==> config.mk <==
export PLATFORM = ihp-sg13g2
export DESIGN_NAME = ahb_arbiter
export DESIGN_NICKNAME = d
export VERILOG_FILES = /design/src/rtl/ahb_pkg.sv /design/src/rtl/rr_select.sv /design/src/rtl/ahb_arbiter.sv
export SDC_FILE = /design/constraint.sdc
export NUM_CORES = 1
export LEC_CHECK = 0
export BUFFER_PORTS_ARGS = -buffer_cell sg13g2_buf_2
export CAP_MARGIN = 20
export CORE_AREA = 20 20 83 86
export DETAILED_ROUTE_END_ITERATION = 10
export DIE_AREA = 0 0 103 106
export PLACE_DENSITY = 0.64
export SETUP_SLACK_MARGIN = 0.4
export SKIP_LAST_GASP = 1
export SLEW_MARGIN = 40
export SYNTH_ARGS = -nofsm -noshare
export SYNTH_HDL_FRONTEND = slang
export SYNTH_SLANG_ARGS = --single-unit
==> constraint.sdc <==
create_clock -name CLK_ARBITER -period 2 [get_ports CLK_ARBITER]
set_input_delay 0.1 -clock CLK_ARBITER [delete_from_list [all_inputs] [get_ports CLK_ARBITER]]
set_output_delay 0.1 -clock CLK_ARBITER [all_outputs]
set_load 0.03 [all_outputs]
==> src/rtl/ahb_pkg.sv <==
// Shared AHB encodings and arbiter constants used by the arbiter and its selector.
package ahb_pkg;

  typedef enum logic [1:0] {
    HT_IDLE   = 2'b00,
    HT_BUSY   = 2'b01,
    HT_NONSEQ = 2'b10,
    HT_SEQ    = 2'b11
  } htrans_e;

  typedef enum logic [2:0] {
    HB_SINGLE = 3'b000,
    HB_INCR   = 3'b001,
    HB_INCR4  = 3'b011
  } hburst_e;

  typedef enum logic [1:0] {
    ARB    = 2'b00,
    BURST  = 2'b01,
    LOCKED = 2'b10
  } arb_state_e;

  localparam int unsigned INCR4_BEATS = 4;

endpackage

==> src/rtl/rr_select.sv <==
// Combinational round-robin picker: first requester after ptr, wrapping modulo NUM_REQ.
module rr_select #(
  parameter int unsigned NUM_REQ = 4,
  parameter int unsigned PTR_W   = 3
) (
  input  logic [NUM_REQ-1:0] req,
  input  logic [PTR_W-1:0]   ptr,
  output logic [NUM_REQ-1:0] winner,
  output logic               valid
);

  always_comb begin
    winner = '0;
    valid  = 1'b0;
    // Offsets 1..NUM_REQ visit ptr+1 first and ptr itself last.
    for (int unsigned k = 1; k <= NUM_REQ; k++) begin
      for (int unsigned i = 0; i < NUM_REQ; i++) begin
        if (!valid && req[i] && (i == ((32'(ptr) + k) % NUM_REQ))) begin
          winner[i] = 1'b1;
          valid     = 1'b1;
        end
      end
    end
  end

endmodule

==> src/rtl/ahb_arbiter.sv <==
// Round-robin AHB arbiter: registered one-hot grant, address-phase owner index and lock flag.
module ahb_arbiter
  import ahb_pkg::*;
#(
  parameter int unsigned NUM_MASTERS    = 4,
  parameter int unsigned DEFAULT_MASTER = 0,
  parameter int unsigned MIDX_W         = 3
) (
  input  logic                   CLK_ARBITER,
  input  logic                   RESET_ARBITER,
  input  logic [NUM_MASTERS-1:0] HBUSREQ,
  input  logic [NUM_MASTERS-1:0] HLOCK,
  input  logic [1:0]             HTRANS,
  input  logic [2:0]             HBURST,
  input  logic                   HREADY,
  output logic [NUM_MASTERS-1:0] HGRANT,
  output logic [MIDX_W-1:0]      HMASTER,
  output logic                   HMASTLOCK
);

  localparam logic [NUM_MASTERS-1:0] DEFAULT_OH  = NUM_MASTERS'(1) << DEFAULT_MASTER;
  localparam logic [MIDX_W-1:0]      DEFAULT_IDX = MIDX_W'(DEFAULT_MASTER);

  arb_state_e state, state_nxt;
  logic [1:0]             beat_cnt, beat_nxt;
  logic [MIDX_W-1:0]      rr_ptr, ptr_nxt;
  logic [NUM_MASTERS-1:0] grant_nxt;
  logic [MIDX_W-1:0]      master_nxt;
  logic                   mlock_nxt;

  logic [NUM_MASTERS-1:0] win_oh, sel_oh;
  logic                   win_valid;
  logic [MIDX_W-1:0]      owner_idx, sel_idx;
  logic                   owner_lock, owner_req;
  logic                   is_idle, is_busy, is_nonseq, is_seq;
  logic                   is_single, is_incr4, is_incr;
  logic                   incr_hold, handover;

  rr_select #(
    .NUM_REQ (NUM_MASTERS),
    .PTR_W   (MIDX_W)
  ) u_rr_select (
    .req    (HBUSREQ),
    .ptr    (rr_ptr),
    .winner (win_oh),
    .valid  (win_valid)
  );

  assign sel_oh = win_valid ? win_oh : DEFAULT_OH;

  // HGRANT is one-hot, so masking avoids indexing by a wider index.
  assign owner_lock = |(HLOCK & HGRANT);
  assign owner_req  = |(HBUSREQ & HGRANT);

  assign is_idle   = (HTRANS == HT_IDLE);
  assign is_busy   = (HTRANS == HT_BUSY);
  assign is_nonseq = (HTRANS == HT_NONSEQ);
  assign is_seq    = (HTRANS == HT_SEQ);
  assign is_single = (HBURST == HB_SINGLE);
  assign is_incr4  = (HBURST == HB_INCR4);
  assign is_incr   = !is_single && !is_incr4;

  always_comb begin
    owner_idx = '0;
    sel_idx   = '0;
    for (int unsigned i = 0; i < NUM_MASTERS; i++) begin
      if (HGRANT[i]) owner_idx = MIDX_W'(i);
      if (sel_oh[i]) sel_idx   = MIDX_W'(i);
    end
  end

  // Grant may only move in ARB, outside a lock, and never on the edge that opens
  // an INCR4 burst or while an undefined-length burst is still streaming.
  assign incr_hold = is_incr && owner_req && (is_seq || is_busy);
  assign handover  = (state == ARB) && !owner_lock && !(is_nonseq && is_incr4) && !incr_hold;

  always_comb begin
    state_nxt  = state;
    beat_nxt   = beat_cnt;
    ptr_nxt    = rr_ptr;
    grant_nxt  = HGRANT;
    master_nxt = HMASTER;
    mlock_nxt  = HMASTLOCK;
    if (HREADY) begin
      master_nxt = owner_idx;
      mlock_nxt  = owner_lock;
      case (state)
        ARB: begin
          if (is_nonseq && is_incr4) begin
            state_nxt = BURST;
            beat_nxt  = 2'(INCR4_BEATS - 1);
          end else if (is_nonseq && is_single) begin
            state_nxt = ARB;
          end else if (owner_lock && !is_idle) begin
            state_nxt = LOCKED;
          end
        end
        BURST: begin
          if (is_seq) begin
            if (beat_cnt <= 2'd1) begin
              state_nxt = ARB;
              beat_nxt  = '0;
            end else begin
              beat_nxt = beat_cnt - 2'd1;
            end
          end else if (!is_busy) begin
            state_nxt = ARB;
            beat_nxt  = '0;
          end
        end
        LOCKED: begin
          if (!owner_lock && is_idle) state_nxt = ARB;
        end
        default: begin
          state_nxt = ARB;
          beat_nxt  = '0;
        end
      endcase
      if (handover) begin
        grant_nxt = sel_oh;
        ptr_nxt   = sel_idx;
      end
    end
  end

  always_ff @(posedge CLK_ARBITER) begin
    if (RESET_ARBITER) begin
      state     <= ARB;
      beat_cnt  <= '0;
      rr_ptr    <= DEFAULT_IDX;
      HGRANT    <= DEFAULT_OH;
      HMASTER   <= DEFAULT_IDX;
      HMASTLOCK <= 1'b0;
    end else begin
      state     <= state_nxt;
      beat_cnt  <= beat_nxt;
      rr_ptr    <= ptr_nxt;
      HGRANT    <= grant_nxt;
      HMASTER   <= master_nxt;
      HMASTLOCK <= mlock_nxt;
    end
  end

endmodule
After elaboration in Yosys (flattened, before gate mapping)
Cells that the tools add are included.
Storage, ports and cells
  bits in registers: 14
  input port bits: 16
  output and inout port bits: 8
  logic and storage cells: 163
Operators by class
  add/sub/neg operators: 5
  magnitude comparators: 1
  eq/ne operators: 23
  muxes and demuxes: 50
  bitwise operators: 3
  reductions and logical operators: 75
Operator list (number)
  $logic_not 32->1: 4
  $logic_and 1x1->1: 41
  $mux 1: 33
  $mux 2: 12
  $logic_not 1->1: 21
  $eq 2x2->1 const A: 8
  $pmux 2 s3: 2
  $and 4x4->4: 2
  $eq 1x2->1 const A: 4
  $reduce_or 4->1: 2
  $eq 2x2->1 const B: 3
  $mux 3: 2
  $ne 3x3->1 const B: 2
  $reduce_and 5->1: 1
  $add 2x1->2 const B: 2
  $add 2x2->2 const B: 2
  $eq 2x1->1 const B: 2
  $logic_not 2->1: 2
  $mux 4: 1
  $ne 4x1->1 const B: 1
  $reduce_and 4->1: 1
  $eq 3x2->1 const B: 1
  $logic_not 3->1: 1
  $le 2x1->1 const B: 1
  other kinds (6): 6

Depth between registers and ports, before layout
Gate-level depths: netlist of run 1.
  depth in word-level cells: 68
  mapped depth: 6
  mapped depth without buffers: 5

Hierarchy
A second synthesis of run 1 with hierarchy kept.
Unflattened totals
  cells, all modules: 122
  area, all modules: 1651.0 sq um
Modules (own cells, without submodules)
  ahb_arbiter: times used 1, cells an instance 100, area each 1433.2 sq um, sequential area each 636.9 sq um
  rr_select: times used 1, cells an instance 22, area each 217.7 sq um, sequential area each 0.0 sq um

Worst setup path before layout of run 1
OpenSTA, ideal clock, no wires.
  kind: reg-to-reg
  start point: reg HGRANT[2]
  end point: reg HGRANT[0]
  library setup time: 0.119 ns
  data arrival time: 0.956 ns
  data required time: 1.881 ns
  slack: 0.925 ns
  cell stages (with the launch flop): 6
  path buffers: 0
  clock period less this slack: 1.075 ns
  path through: dfrbpq_1 -> a22oi_1 -> nand3_1 -> nor4_2 -> mux2_1 -> or2_1
On the way
  word-level cells in the longest chain between the ends: 7
  elaborated cells between the ends (all ways): 12
  those cells by class: bitwise (2); reduce/logical (10)
RTL lines
  start: declaration: RTL line ahb_arbiter.sv:16  | output logic [NUM_MASTERS-1:0] HGRANT,
  start signal: assignment: RTL line ahb_arbiter.sv:138  | HGRANT <= grant_nxt;
  $and 4x4->4, on equally long branches: RTL line ahb_arbiter.sv:52, ahb_arbiter.sv:53
  $reduce_or 4->1, on equally long branches: RTL line ahb_arbiter.sv:52, ahb_arbiter.sv:53
  $logic_not 1->1 or $logic_and 1x1->1 (tied branches): RTL line ahb_arbiter.sv:75, ahb_arbiter.sv:74
  $logic_and 1x1->1, on equally long branches: RTL line ahb_arbiter.sv:75, ahb_arbiter.sv:74
  $logic_and 1x1->1 or $logic_not 1->1 (tied branches): RTL line ahb_arbiter.sv:75  | assign handover = (state == ARB) && !owner_lock && !(is_nonseq && is_incr4) && !incr_hold;
  $logic_and 1x1->1 *: RTL line ahb_arbiter.sv:75
  $reduce_and 2->1 (no source line) *
Every way passes the cells marked *; elsewhere a longest branch is shown, timed or not.
A chain may end at the register's enable or synchronous reset.

Final worst setup path of run 1
  start point: reg HGRANT[3]
  end point: reg HGRANT[0]
The elaborated chain is that of the path after synthesis.

==> impl_metrics.csv, run 1 <==
group,metric,value,unit
floorplan,ios,24,
timing,slew_violations,0,
global_route,grt_usage,0.04277,
layout,nFillCells,234,
run_status,outcome,"complete, no violations",
cts,cts_made_buffers,3,
timing,final-hold-violation-count,0,
layout,fin_nets,164,
setup_path,cp_slowest_cell,"dfrbpq_1",
global_route,grt_pass1_vias,903,
logic_synthesis,synth_top_area_cell,"dfrbpq_1",
logic_synthesis,yosysUniqueCellTypes,28,
detailed_routing,wirelength_metal2,1588,um
global_route,gr-usage-metal2,0.1080,
logic_synthesis,synthTopCellsByCount,"13 x dfrbpq_1, 10 x nand2b_1, 9 x a21oi_1, 9 x nor2_1, 9 x nor3_1",
logic_synthesis,ys_ff_latch,13,
logic_synthesis,seq_area_frac_synth,0.3980,
setup_path,end_kind,"flop",
logic_synthesis,synthTopCellsByArea,"dfrbpq_1 40%, nand2b_1 5.7%, a21oi_1 5.1%, nor3_1 5.1%, a22oi_1 4.7%",
global_route,grt_pass1_wl,5140,um
setup_path,cp_max_fo,8,
cts,cts.sinks,13,
timing,max_slew.worst_pin.slew,0.1865,ns
detailed_routing,wl_metal4,56,um
layout,instances_no_fill,147,
logic_synthesis,synth_cells,110,
floorplan,die_area,10920,um^2
global_route,grt_max_degree,9,
logic_synthesis,post-synth-top-count-cell,"dfrbpq_1",
flow_run,max-cap-violations,0,
power,ir_worst_vdd,1.566,mV
power,power_density,305.1,nW/um^2
cts,clk_pin_slew,0.08,ns
timing,rsz0062_at_grt,"no",
global_route,top_usage_layer,"Metal2",
timing,relSlewSlack,0.9256,
layout,multi_input_area,878.2,um^2
layout,drive_gt1_frac,0.2109,
floorplan,die_x,103,um
setup_path,path_class,"flop to flop",
layout,regArea,636.9,um^2
layout,area_growth_syn_to_layout,18.48,%
global_route,gr-total-overflow,0,
logic_synthesis,yosys_warnings,1,
timing,skew,0.004796,ns
logic_synthesis,synth_flop_cell,"dfrbpq_1",
layout,n_antenna_cell,0,
placed_design,hpwl,2659,um
cts,cts_tree,"done",
floorplan,fp.coreArea,3774,um^2
cts,cts_setup_buffers,0,
timing,min_period,1.249,ns
min_path,min-delay-path-class,"primary input to flop",
timing,fanout_violations,0,
floorplan,nWellTaps,0,
global_route,gr-usage-metal4,0,
cts,hold_buffers,0,
detailed_routing,wl_per_cell,21.88,um
logic_synthesis,synth_top_area_share,0.3980,
cts,post_cts_resize_count,0,
placed_design,place_inst,143,
cts,cts_root_buf,"buf_2",
floorplan,die_y,106,um
floorplan,initial_core_util,0.4240,
detailed_routing,wl_metal3,1571,um
setup_path,critPathLaunchType,"flop",
timing,fmax,0.8005,GHz
timing,finalSetupViolations,0,
cts,clk_path_buf_depth,2,
placed_design,gp_congestion,0.5344,
setup_path,cpPeakStageDelay,0.24,ns
setup_path,crit_chain,"a22oi_1 -> nand3_1 -> nor4_2 -> buf_1 -> mux2_1 -> or2_1",
detailed_routing,ant_nets,0,
timing,min_period_over_period,0.6246,
floorplan,row_count,16,
setup_path,crit_required,2.07,ns
detailed_routing,drcViolationCount,0,
detailed_routing,vias,869,
power,p_leak,0.1234,uW
setup_path,critPathArrivalTime,1.32,ns
detailed_routing,drt_iter0_drc,52,
global_route,antenna_found_initial,0,
cts,clk_latency,0.17,ns
logic_synthesis,syn_avg_cell_area,14.55,um^2
placed_design,port_buffers,22,
detailed_routing,viasPerCell,5.912,
detailed_routing,wirelength,3217,um
timing,tns,0,ns
cts,htree_levels,1,
logic_synthesis,synthesis.area,1600,um^2
detailed_routing,drtPass1Iterations,4,
global_route,grtUsagemetal3,0.06880,
==> power by group <==
part | internal (uW) | switching, uW
logic | 50.9 | 63.1
clock network | 31.7 | 52.8
registers | 368 | 12.3
==> layout make-up <==
type                    count  share of cell area
flip-flops and latches     13              0.3359
repair buffers             24              0.1129
multi-input cells          86              0.4632
clock buffers               3             0.01435
inverters                   6             0.01722
clock inverters             1            0.002871
tie cells                  14             0.05359
==> worst max-delay path, delay by kind of cell, from the launching register on <==
| family | cells | cell delay, ns |
|---|---|---|
| AO/OA/AOI/OAI | 1 | 0.14 |
| buffers and inverters | 1 | 0.20 |
| flip-flops | 1 | 0.24 |
| multiplexers | 1 | 0.19 |
| AND/OR/NAND/NOR | 3 | 0.37 |
==> final timing paths <==
| check | startpoint | to | slack (ns) | depth (start not counted) |
|---|---|---|---|---|
| hold / removal | RESET_ARBITER | rr_ptr[1] | 0.09 | 2 |
| setup / recovery | HGRANT[3] | HGRANT[0] | 0.75 | 6 |
| hold reg to reg | HMASTLOCK | HMASTLOCK | 0.31 | 2 |
| setup reg to reg | HGRANT[3] | HGRANT[0] | 0.75 | 6 |
==> cells in the final DEF (no fill, tap or decap), types with 2 or more instances in the layout <==
cell type	count
or2_1	3
a21oi_2	2
buf_1	2
nor2b_2	2
a221oi_1	3
o21ai_1	8
nor2_1	9
tiehi	13
nand3_1	2
nor2b_1	5
dfrbpq_1	13
buf_2	25
nand2b_1	10
nand4_1	2
a22oi_1	7
a21oi_1	9
nand2_1	4
and4_1	2
inv_1	7
mux2_1	2
nor3_1	9
and3_1	2
==> flip-flops by register name, indices dropped and copies added (netlist names) <==
signal     cells
HGRANT         4
HMASTER        2
beat_cnt       2
rr_ptr         2
state          2
HMASTLOCK      1
==> metal layers <==
layer / part of all wire / vias up
Metal5: 0 / -
Metal1: - / 463
Metal2: 0.49 / 396
Metal4: 0.017 / 0
Metal3: 0.49 / 10
==> kinds of logic after synthesis <==
logic type,after synthesis,synth area share
simple gates,53,0.3198
other cells,2,0.009072
compound gates,30,0.1971
flops,13,0.3980
buf+inv,9,0.04422
mux,2,0.02268
xor+xnor,1,0.009072
==> metrics by stage <==
stage	power, uW	cell area [um^2]	hold slack, ns	util	worst slack, ns
final	578.6	1896	0.09004	0.5024	0.7508
after global routing	603.3	1896	0.07006	0.5024	0.6515
after CTS	582.4	1896	0.08390	0.5024	0.7528
after detailed placement	500.1	1863	0.2841	0.4938	0.7784
after global placement	498.3	1863	0.2831	0.4938	0.8100
after floorplan	466.9	1687	0.1587	-	0.9246
Note: power is estimated with default switching activity, not from simulation.
==> inputs of run 2 (changes only) <==
clock period = 1.2 ns   (was 2 ns; I/O delays follow)
==> run 2 against run 1 <==
- sequential power increased by 67%
- maximum frequency grew 14%
- critical path type unchanged
- largest power group unchanged
- first-iteration DRC count grew 7.7%
- utilization increased by 3.0 points
- non-clock buffer count rose by 13
- sequential share of layout area shrank 1.4 points
- worst setup slack got worse by 0.65 ns
- design area increased by 6.0%
- clock skew is 0.0059 ns higher
- worst hold slack got worse by 0.015 ns
- wire length grew 10%
==> impl_metrics.csv, run 2 (synthesized netlist as in run 1, its figures left out) <==
group,metric,value,unit
detailed_routing,wirelength_metal2,1813,um
placed_design,port_buffers,22,
global_route,grt_usage,0.04691,
placed_design,hpwl,2781,um
timing,max_slew.worst_pin.slew,0.1761,ns
cts,cts_made_buffers,3,
floorplan,die_y,106,um
run_status,outcome,"complete, no violations",
timing,min_period,1.100,ns
cts,clk_pin_slew,0.08,ns
setup_path,end_kind,"flop",
layout,drive_gt1_frac,0.2563,
power,power_density,495.4,nW/um^2
floorplan,row_count,16,
setup_path,critPathLaunchType,"flop",
floorplan,die_x,103,um
floorplan,fp.coreArea,3774,um^2
layout,fin_nets,177,
cts,clk_latency,0.18,ns
timing,tns,0,ns
timing,fanout_violations,0,
setup_path,cp_max_fo,5,
layout,largest_register,"HGRANT",
layout,final_cell_mix,"28 x buf_2, 13 x tiehi, 12 x buf_1",
power,p_leak,0.1141,uW
cts,clk_path_buf_depth,2,
cts,cts_root_buf,"buf_2",
detailed_routing,ant_nets,0,
cts,htree_levels,1,
timing,final-hold-violation-count,0,
global_route,grt_max_degree,9,
setup_path,crit_required,1.25,ns
timing,fmax,0.9094,GHz
setup_path,path_class,"flop to flop",
power,power,995.9,uW
detailed_routing,wirelength,3544,um
floorplan,initial_core_util,0.4240,
timing,rsz0062_at_grt,"yes",
cts,cts_tree,"done",
timing,skew,0.01066,ns
global_route,grt_pass1_wl,5695,um
timing,min_period_over_period,0.9164,
detailed_routing,wl_per_cell,22.15,um
layout,n_antenna_cell,0,
setup_path,critPathArrivalTime,1.15,ns
layout,instances_no_fill,160,
timing,slew_violations,0,
detailed_routing,drtPass1Iterations,4,
floorplan,die_area,10920,um^2
cts,cts.sinks,13,
placed_design,gp_congestion,0.5495,
power,ir_worst_vdd,2.585,mV
flow_run,max-cap-violations,0,
detailed_routing,vias,934,
detailed_routing,wl_metal3,1664,um
detailed_routing,viasPerCell,5.838,
layout,largest_register_ffs,4,
detailed_routing,drt_iter0_drc,56,
timing,relSlewSlack,0.9298,
global_route,antenna_found_initial,0,
detailed_routing,wl_metal4,65,um
layout,layout_commonest_cell,"buf_2",
min_path,min-delay-path-class,"primary input to flop",
global_route,grt_pass1_vias,907,
floorplan,nWellTaps,0,
floorplan,ios,24,
timing,finalSetupViolations,0,
setup_path,reg2reg_slack,0.10,ns
global_route,gr-total-overflow,0,
detailed_routing,drcViolationCount,0,
placed_design,place_inst,145,
layout,area_growth_syn_to_layout,25.62,%
run 2: stage by stage:
step | util | setup WS [ns] | cell area, um^2 | hold WS, ns
after global placement | 0.4995 | 0.1306 | 1885 | 0.2569
after global routing | 0.5327 | 0.04215 | 2010 | 0.06658
after floorplan | - | 0.1296 | 1695 | 0.1187
final | 0.5327 | 0.1003 | 2010 | 0.07502
after detailed placement | 0.4995 | 0.09387 | 1885 | 0.2492
after CTS | 0.5279 | 0.1547 | 1992 | 0.05619
run 2: worst max-delay path: stages (launching register included):
cell	delay [ns]
dfrbpq_2	0.23
a22oi_1	0.15
buf_1	0.10
and3_1	0.13
a22oi_1	0.12
or4_1	0.19
a21oi_1	0.06
run 2: path summary, 6_finish.rpt:
check | start | end | depth (start not counted)
worst max-delay path | HGRANT[2] | state[0] | 6
worst min-delay path | RESET_ARBITER | state[0] | 2
worst max register to register | HGRANT[2] | state[0] | 6
worst min register to register | HMASTLOCK | HMASTLOCK | 2
run 2: area by class of cell:
class | count | area (um^2)
sequential | 13 | 647.7
clock buffer | 3 | 27.22
clock inverter | 1 | 5.443
multi-input combinational | 86 | 881.8
tie | 14 | 101.6
fill | 244 | 1764
inverter | 6 | 32.66
timing repair buffer | 37 | 313.9
run 2: where the power goes:
part           switching, uW  internal, uW
Sequential              18.4           616
Combinational            116          99.9
Clock                   92.1          53.0
run 2: routing by layer:
layer	GRT usage	share of wire
Metal5	0	0
Metal4	0	0.018
Metal3	0.07373	0.47
Metal2	0.1209	0.51
run 2: timing repair:
| action | CTS | global route |
|---|---|---|
| setup buffers | 9 | 2 |
| cloned | 0 | 0 |
| gates resized for setup | 4 | 1 |
| pin swaps | 6 | 4 |
| endpoints found under the setup margin | 10 | 11 |
| hold buffers | 0 | 0 |
